==> config.mk <==
export PLATFORM = asap7
export DESIGN_NAME = systolic_is_drain
export DESIGN_NICKNAME = d
export VERILOG_FILES = /design/src/rtl/systolic_is_drain.sv
export SDC_FILE = /design/constraint.sdc
export NUM_CORES = 1
export LEC_CHECK = 0
export ABC_AREA = 0
export ABC_CLOCK_PERIOD_IN_PS = 1600
export BUFFER_PORTS_ARGS = -buffer_cell BUFx2_ASAP7_75t_R
export CELL_PAD_IN_SITES_DETAIL_PLACEMENT = 1
export CELL_PAD_IN_SITES_GLOBAL_PLACEMENT = 2
export CORE_ASPECT_RATIO = 1.75
export CORE_MARGIN = 0.75
export CORE_UTILIZATION = 44
export CORNER = BC
export CTS_BUF_LIST = BUFx4_ASAP7_75t_R
export CTS_CLUSTER_DIAMETER = 20
export DETAILED_ROUTE_END_ITERATION = 12
export GPL_TIMING_DRIVEN = 0
export PLACE_DENSITY = 0.8
export SLEW_MARGIN = 25
export SYNTH_ARGS = -nofsm -noshare
export SYNTH_HDL_FRONTEND = slang
export SYNTH_SLANG_ARGS = --single-unit
==> constraint.sdc <==
# times in ps, capacitances in fF
create_clock -name clk -period 1600 [get_ports clk]
set_input_delay 320 -clock clk [delete_from_list [all_inputs] [get_ports clk]]
set_output_delay 320 -clock clk [all_outputs]
set_load 5 [all_outputs]
==> src/rtl/systolic_is_drain.sv <==
// systolic_is_drain: output-side collector for the input-stationary systolic
// array. Realigns the skewed bottom-edge column outputs into whole row
// vectors, buffers them in a small FIFO and hands them downstream on a
// valid/ready interface. Also keeps overflow and throughput counters.
module systolic_is_drain #(
  parameter int D_W   = 8,
  parameter int N     = 8,
  parameter int DEPTH = 4
) (
  input  logic                              clk,
  input  logic                              rst,
  input  logic                              in_valid,
  input  logic [N-1:0][2*D_W-1:0]           m2,
  input  logic                              clear,
  output logic                              out_valid,
  input  logic                              out_ready,
  output logic [N-1:0][2*D_W-1:0]           out_data,
  output logic [$clog2(DEPTH):0]            fifo_level,
  output logic                              overflow,
  output logic [7:0]                        drop_count,
  output logic [15:0]                       vec_count
);

  localparam int W  = 2 * D_W;
  localparam int AW = $clog2(DEPTH);

  // Deskewed row: column j after it has travelled through its delay line.
  logic [N-1:0][W-1:0] row;
  // Tag pipe carrying in_valid alongside the data.
  logic [N-1:0]        tag;

  // FIFO storage and bookkeeping.
  logic [N-1:0][W-1:0] mem [DEPTH];
  logic [AW-1:0]       wptr;
  logic [AW-1:0]       rptr;
  logic [AW:0]         count;
  logic                wr;
  logic                full;
  logic                pop;
  logic                push;
  logic                drop;

  // Column j arrives j cycles after column 0, so it needs N-j registers
  // (one capture plus N-1-j delay stages) to line up with the other columns.
  for (genvar j = 0; j < N; j++) begin : g_col
    localparam int LEN = N - j;
    if (LEN == 1) begin : g_short
      logic [W-1:0] line;
      // Last column only needs its capture register.
      always_ff @(posedge clk or posedge rst) begin
        if (rst) line <= '0;
        else     line <= m2[j];
      end
      assign row[j] = line;
    end else begin : g_long
      logic [LEN-1:0][W-1:0] line;
      // Shift the column forward one stage per cycle.
      always_ff @(posedge clk or posedge rst) begin
        if (rst) line <= '0;
        else     line <= {line[LEN-2:0], m2[j]};
      end
      assign row[j] = line[LEN-1];
    end
  end

  // The tag pipe is as long as column 0's delay line, so its tail marks the
  // cycle in which a complete row sits at the delay-line outputs.
  always_ff @(posedge clk or posedge rst) begin
    if (rst) tag <= '0;
    else     tag <= {tag[N-2:0], in_valid};
  end

  assign wr   = tag[N-1];
  assign full = (count == (AW+1)'(DEPTH));
  assign pop  = out_valid && out_ready;
  // A full FIFO still accepts the row if the head leaves in the same cycle.
  assign push = wr && (!full || pop);
  assign drop = wr && full && !pop;

  // FIFO storage needs no reset: out_data is gated by out_valid.
  always_ff @(posedge clk) begin
    if (push) mem[wptr] <= row;
  end

  // Pointers wrap naturally because DEPTH is a power of two.
  always_ff @(posedge clk or posedge rst) begin
    if (rst) begin
      wptr  <= '0;
      rptr  <= '0;
      count <= '0;
    end else begin
      if (push) wptr <= wptr + 1'b1;
      if (pop)  rptr <= rptr + 1'b1;
      case ({push, pop})
        2'b10:   count <= count + 1'b1;
        2'b01:   count <= count - 1'b1;
        default: count <= count;
      endcase
    end
  end

  // Profiling counters; clear takes priority over any same-cycle event.
  always_ff @(posedge clk or posedge rst) begin
    if (rst) begin
      overflow   <= 1'b0;
      drop_count <= '0;
      vec_count  <= '0;
    end else if (clear) begin
      overflow   <= 1'b0;
      drop_count <= '0;
      vec_count  <= '0;
    end else begin
      if (drop) overflow <= 1'b1;
      if (drop && drop_count != 8'hFF) drop_count <= drop_count + 1'b1;
      if (pop) vec_count <= vec_count + 1'b1;
    end
  end

  assign out_valid  = (count != '0);
  assign out_data   = out_valid ? mem[rptr] : '0;
  assign fifo_level = count;

endmodule

# Word-level counts from Yosys, hierarchy flattened
# Memories as Yosys holds them, arrays and structs flattened.
# Index checks and enable logic that the tools add are counted.
# op_classes
reduce_logical,13
n_eq_ne,4
addsub,6
n_mux,10
# ops
operator,count
2-to-1 mux 128 bit,1
2-to-1 mux 16 bit,2
adder 16 x 1 -> 16 bit (second input constant),1
2-to-1 mux 8 bit,2
adder 8 x 1 -> 8 bit (second input constant),1
inequality test 8 bit (second input constant),1
nonzero test 2 bit,4
one-hot mux 3 bit (2 select lines),1
logical AND 1 bit,5
adder 2 x 1 -> 2 bit (second input constant),2
2-to-1 mux 1 bit,4
adder 3 x 1 -> 3 bit (second input constant),1
== test 3 bit (second input constant),1
nonzero test 3 bit,1
subtractor 3 x 1 -> 3 bit (second input constant),1
== test 2 x 1 -> 1 bit (second input constant),1
== test 2 bit (second input constant),1
logical NOT 1 bit,2
logical OR 1 bit,1
# word_totals
in_bits,133
output_inout_bits,157
mem_bits_rw,512
ff_bits,616
word_cells,77
memories,1
# mem_list
memory,depth,word_bits,rd,rd_clocked_by_memory_dff,wr,line,text
mem,4,128,1,0,1,33,logic [N-1:0][W-1:0] mem [DEPTH];

# Longest topological paths before layout
# Gate-level depths: netlist of the first run.
# logic_depth
ltp_word,7
depth_mapped,8
depth_no_buf,5

# Worst setup path before layout of the first run
# Ideal clock, no wire load.
# synth_timing
path_kind,reg2out
start,"register count[2], in the netlist fifo_level[2]"
end,output port out_data[118] (netlist bit)
arrival_ps,178.5
setup_slack_ps,1101.5
stages_incl_launch_ff,6
required_time_ps,1280.0
n_path_buf,2
path_cell_list,DFFASRHQNx1 > AND3x1 > INVx2 > BUFx2 > BUFx2 > OA21x2
# synth_rtl
element,line,text
start: declaration,36,logic [AW:0] count;
start signal: assignment,95,2'b10: count <= count + 1'b1;
start signal: assignment,96,2'b01: count <= count - 1'b1;
start signal: assignment,97,default: count <= count;
end: declaration,17,"output logic [N-1:0][2*D_W-1:0] out_data,"

==> metrics.md, run 1 <==
| Metric | Value |
|---|---|
| Vias per cell | 6.78 |
| Global route total overflow | 0 |
| Syn-to-layout area delta | 15.5% |
| Initial Util | 44.1% |
| Setup slack at placement | 1042 ps |
| Setup crit end kind | output port |
| HPWL Detailed | 10400 um |
| Setup TNS | 0 ps |
| Startpoint types | register |
| Vias | 38.3k |
| Post-Syn Area | 629 um^2 |
| Worst-path clk slew | 15 ps |
| Most common cell after layout, fill and taps aside | INVx1 |
| Final nets | 5173 |
| Endpoints failing setup | 0 |
| Leakage | 351 nW |
| Post-CTS Resized | 0 |
| Inserted Clock Buffers | 175 |
| Drc violations | 0 |
| CP Data Arrival Time | 345 ps |
| First-pass GRT wire length | 21300 um |
| Max-cap violations | 0 |
| All-Layer GR Usage | 11.2% |
| Routed Antenna Nets | 0 |
| Placement row count | 185 |
| Clock skew | 7.85 ps |
| Fin. Hold Viols | 0 |
| Status | completed |
| IR Drop Worst-Case VDD | 0.00131 V |
| Headroom to the max-slew limit | 61.0% |
| Non-filler instance count after layout | 5648 |
| DIE WIDTH | 30.1 um |
| Die span in y | 51.5 um |
| Syn Inst Count | 3945 |
| GP Congestion | 0.563 |
| Post-Syn Area per Cell | 0.160 um^2 |
| Hold WS | 24.1 ps |
| Die area | 1550 um^2 |
| Max-slew violation count | 0 |
| Non-Filler Cell Area, Final | 727 um^2 |
| Library cells used by synthesis | 31 |
| Root Buffer | BUFx4 |
| Register bit total from synthesis | 1128 |
| Skew-Pair Late Insertion Delay | 97 ps |
| Power Density | 5860 nW/um^2 |
| CTS tree | done |
| Peak Freq | 1.50 GHz |
| Worst Tran Pin Value | 125 ps |
| Initial drt markers | 635 |
| Final Cycle Share | 41.6% |
| Worst-path fanout max | 10 |
| Largest net degree at the start of global routing | 51 |
| Unrepaired setup endpoints after global routing | no |
| CTS H-tree depth | 4 |
| Inserted Diodes | 0 |
| Most frequent cells in the layout | INVx1, DFFASRHQNx1, TIEHIx1, AOI21x1, DFFHQNx1 |
| Number of port buffers | 288 |
| Area of the core | 1430 um^2 |
| Sequential fraction of the synthesis area | 60.8% |
| Avg WL per Cell | 2.54 um |
| Crit Path Category | register to output port |
| Number of global-route vias before repair | 36.9k |
| DP Area | 696 um^2 |
| Power Total | 4.26 mW |
| Tmin final | 665 ps |
| WP data required | 1280 ps |
| CTS max path bufs | 3 |
| Synth warn | 1 |
| Hold WC Path Type | register to register |
| Final core utilization | 51.0% |
| Routed WL | 14400 um |
| Num ports | 290 |
| Setup ws final | 935 ps |
| 1st-pass router iterations | 4 |
| Hold Buf Count CTS | 0 |
| Ratio of cells with drive above 1 in the final layout | 27.8% |
| Placed cell count | 5326 |
| # clock sinks | 1128 |
| Post-CTS setup buffers | 0 |
==> Yosys cell counts <==
cell type,instances,area [um^2]
AND4x1,2,0.204
XOR2x2,1,0.160
OR5x1,5,0.583
OAI21x1,14,1.63
BUFx6f,72,10.5
AO211x2,1,0.233
OA211x2,261,30.4
AOI21x1,514,60.0
NOR2x1,4,0.350
AND2x2,6,0.525
XNOR2x2,9,1.44
INVx1,745,32.6
OR2x2,5,0.437
AO21x1,8,0.700
AND5x1,1,0.117
OA21x2,261,26.6
OR3x1,15,1.31
BUFx4f,14,1.63
DFFASRHQNx1,616,234
NAND2x2,3,0.437
OR4x1,17,1.74
BUFx12f,14,3.67
DFFHQNx1,512,149
BUFx2,175,12.8
AND2x4,1,0.146
INVx2,2,0.117
AO221x1,1,0.146
TIEHIx1,1,0.0437
NAND2x1,261,22.8
BUFx3,3,0.262
AND3x1,401,35.1
==> final cells by class <==
class                      instances  area, um^2
clock buffer                     290        29.6
tap                              463        13.5
inverter                         747        32.7
fill                            9212         700
tie                              616        26.9
multi-input combinational       1791         185
timing repair buffer             303        25.8
clock inverter                    32        1.97
sequential                      1128         383
buffer                           278        28.8
==> worst max-delay path: stages (launching register included) <==
cell and delay, ps:
DFFASRHQNx1 57, AND3x1 43, INVx2 17, BUFx2 28, BUFx2 38, OA21x2 21, BUFx2 20
==> layer usage <==
metal	vias up	wire length, um	GRT usage [%]
M1	14300	-	-
M2	22200	4890	22.3
M3	1428	8160	26.6
M4	348	911	2.68
M5	0	387	2.47
M6	0	0	0
M7	-	0	0
==> kinds of logic after synthesis <==
group                     count (synthesis)  synth area share [%]
DFF                                    1128                  60.8
AOI/OAI and AO/OA                      1060                  19.0
other                                     1               0.00695
buffers and inverters                  1025                  9.77
and+or+nand+nor                         721                  10.1
xor gates and xnor gates                 10                 0.255
==> registers in the layout, indices dropped and copies added, names as in the netlist <==
signal and flops:
drop_count 8, vec_count 16, tag 8, g_col.g_long.line 560, mem 512, g_col.g_short.line 16
overflow 1, fifo_level 3, rptr 2, wptr 2
==> worst paths after layout <==
check | startpoint | end | slack, ps | depth (start not counted)
setup / recovery | fifo_level[2]$_DFFE_PP0P_ | out_data[104] | 935 | 6
hold / removal | g_col[3].g_long.line[17]$_DFF_PP0_ | g_col[3].g_long.line[33]$_DFF_PP0_ | 24 | 1
setup reg to reg | fifo_level[2]$_DFFE_PP0P_ | mem[2][109]$_DFFE_PP_ | 1366 | 7
hold reg to reg | g_col[3].g_long.line[17]$_DFF_PP0_ | g_col[3].g_long.line[33]$_DFF_PP0_ | 24 | 1
max in group asynchronous | rst | g_col[3].g_long.line[23]$_DFF_PP0_ | 1135 | 7
min in group asynchronous | rst | g_col[7].g_short.line[2]$_DFF_PP0_ | 234 | 2
==> where the power goes <==
| group | internal, mW | leakage [nW] | switching [mW] |
|---|---|---|---|
| Sequential | 1.40 | 146 | 0.199 |
| Combinational | 0.806 | 182 | 1.04 |
| Clock | 0.433 | 23.2 | 0.382 |
No activity file was read; power rests on OpenSTA's default activity.
==> run 2, diff against run 1 <==
Settings changed: ABC_CLOCK_PERIOD_IN_PS 1600 to 622.
Clock period 1600 ps to 622 ps, I/O delays scaled along.
==> metrics.md, run 2 (synthesis results as in run 1) <==
| Metric | Value |
|---|---|
| Setup crit end kind | output port |
| DP Area | 693 um^2 (-0.36%) |
| Max-slew violation count | 4 (+4) |
| Fin. Hold Viols | 0 (unchanged) |
| Avg WL per Cell | 2.53 um (-0.49%) |
| Failing checks | slew limit |
| Ratio of cells with drive above 1 in the final layout | 27.6% (-0.17 points) |
| Setup slack at placement | 260 ps (-782 ps) |
| Setup ws final | 162 ps (-772 ps) |
| 1st-pass router iterations | 4 (unchanged) |
| Status | complete, but fails checks |
| Most frequent cells in the layout | INVx1, DFFASRHQNx1, TIEHIx1, AOI21x1, DFFHQNx1 |
| Cell mode on critical path | BUFx2 |
| Worst-path fanout max | 10 (unchanged) |
| Post-CTS Resized | 0 (unchanged) |
| Headroom to the max-slew limit | -1.02% (-62 points) |
| Hold Buf Count CTS | 0 (unchanged) |
| Area of the core | 1430 um^2 (unchanged) |
| CP Data Arrival Time | 335 ps (-10 ps) |
| Final nets | 5168 (-0.097%) |
| Num ports | 290 (unchanged) |
| First-pass GRT wire length | 21100 um (-0.56%) |
| Clock skew | 7.29 ps (-0.555 ps) |
| Non-Filler Cell Area, Final | 725 um^2 (-0.26%) |
| WP data required | 498 ps (-782 ps) |
| Syn-to-layout area delta | 15.2% |
| Number of port buffers | 288 (unchanged) |
| Peak Freq | 2.17 GHz |
| HPWL Detailed | 10200 um (-1.3%) |
| Worst-path clk slew | 15 ps (about the same) |
| Max-cap violations | 0 (unchanged) |
| Crit Path Category | register to output port |
| Power Density | 15100 nW/um^2 (+160%) |
| All-Layer GR Usage | 11.1% (-0.077 points) |
| Largest net degree at the start of global routing | 120 (+140%) |
| CTS tree | done |
| Hold WC Path Type | input port to register |
| Endpoints failing setup | 0 (unchanged) |
| Vias per cell | 6.75 (-0.51%) |
| Switching Share | 38.2% (+0.17 points) |
| Sw power | 4.18 mW (+160%) |
| CTS H-tree depth | 4 (unchanged) |
| Die area | 1550 um^2 (unchanged) |
| DIE WIDTH | 30.1 um (unchanged) |
| Routed WL | 14300 um (-0.51%) |
| Most common cell after layout, fill and taps aside | INVx1 |
| GP Congestion | 0.560 (-0.52%) |
| Routed Antenna Nets | 0 (unchanged) |
| Post-CTS setup buffers | 0 (unchanged) |
| Internal | 6.76 mW (+160%) |
| Crit-path cells | AND3x1 -> INVx2 -> BUFx2 -> BUFx2 -> OA21x2 -> BUFx2 |
| Initial drt markers | 1015 (+60%) |
| Initial Util | 44.1% (unchanged) |
| Hold WS | 24.5 ps (+0.391 ps) |
| Combinational share of power | 43.4% (about the same) |
| CTS max path bufs | 3 (unchanged) |
| Share of total power in the clock network | 18.9% (-0.2 points) |
| Inserted Diodes | 0 (unchanged) |
| Drc violations | 0 (unchanged) |
| Global route total overflow | 0 (unchanged) |
| Root Buffer | BUFx4 |
| Unrepaired setup endpoints after global routing | no |
| Setup TNS | 0 ps (unchanged) |
| Worst Tran Pin Value | 323 ps (+198 ps) |
| Vias | 38.1k (-0.52%) |
| Worst path slowest cell | DFFASRHQNx1 |
| WP buf/inv | 4 (unchanged) |
| Placement row count | 185 (unchanged) |
| Inserted Clock Buffers | 176 (+0.57%) |
| Leakage | 349 nW (-0.58%) |
| Sequential share of power | 37.6% (about the same) |
| Skew-Pair Late Insertion Delay | 98 ps (about the same) |
| Largest register FFs | 560 (unchanged) |
| Final Cycle Share | 73.9% |
| Startpoint types | register |
| Tmin final | 460 ps |
| # clock sinks | 1128 (unchanged) |
| Largest stage delay on the critical path | 57 ps (about the same) |
| Die span in y | 51.5 um (unchanged) |
| IR Drop Worst-Case VDD | 0.00333 V (+150%) |
| Biggest register | g_col.g_long.line |
| Number of global-route vias before repair | 36.8k (-0.43%) |
| Family with the most delay on the worst path | buffers and inverters |
| Regs by FF count | g_col.g_long.line: 560 flops, mem: 512 flops |
==> run 2: worst reg2reg max path: cells and delay by family, from the launching register on <==
kind,cells,stage delay [ps]
AO/OA/AOI/OAI,2,34
AND/OR/NAND/NOR,2,47
buffers and inverters,3,84
flip-flops,1,57
==> run 2: cell type report <==
| class | instances | area [um^2] |
|---|---|---|
| Buffer | 278 | 28.8 |
| Clock buffer | 279 | 28.5 |
| Clock inverter | 48 | 2.77 |
| Fill cell | 9290 | 701 |
| Inverter | 747 | 32.8 |
| Multi-Input combinational cell | 1791 | 185 |
| Sequential cell | 1128 | 383 |
| Tap cell | 463 | 13.5 |
| Tie cell | 616 | 26.9 |
| Timing Repair Buffer | 297 | 24.1 |
==> run 2: worst paths after layout <==
check | start | to | slack (ps) | cells after the start
max | fifo_level[2]$_DFFE_PP0P_ | out_data[105] | 162 | 6
min | m2[11] | g_col[0].g_long.line[11]$_DFF_PP0_ | 24 | 1
max reg2reg | fifo_level[2]$_DFFE_PP0P_ | mem[2][110]$_DFFE_PP_ | 388 | 7
min reg2reg | g_col[2].g_long.line[52]$_DFF_PP0_ | g_col[2].g_long.line[68]$_DFF_PP0_ | 25 | 1
max in group asynchronous | rst | g_col[3].g_long.line[71]$_DFF_PP0_ | 241 | 7
min in group asynchronous | rst | g_col[6].g_long.line[12]$_DFF_PP0_ | 33 | 2
==> run 2: per-stage QoR <==
stage          instances  total power [mW]  utilization [%]
2_1_floorplan       4560              7.91                -
3_3_place_gp        5311              8.96             48.4
3_5_place_dp        5317              8.98             48.6
4_1_cts             5644              11.0             50.8
5_1_grt             5647              11.3             50.8
6_report            5647              10.9             50.8
==> run 2: power groups by stage <==
stage	sequential (mW)	combinational (mW)	clock (mW)
global placement	4.22	4.74	0
finish	4.12	4.75	2.07
global route	4.16	4.96	2.20
CTS	4.12	4.79	2.10
floorplan	4.16	3.75	0
detailed placement	4.20	4.78	0
==> run 2: routing by layer <==
layer  GRT usage, %  up-vias  wire length [um]
M1                -    14300                 -
M2             22.0    22000              4810
M3             26.5     1453              8170
M4             2.60      352               896
M5             2.58        2               406
M6                0        0                 0
M7                0        -                 0
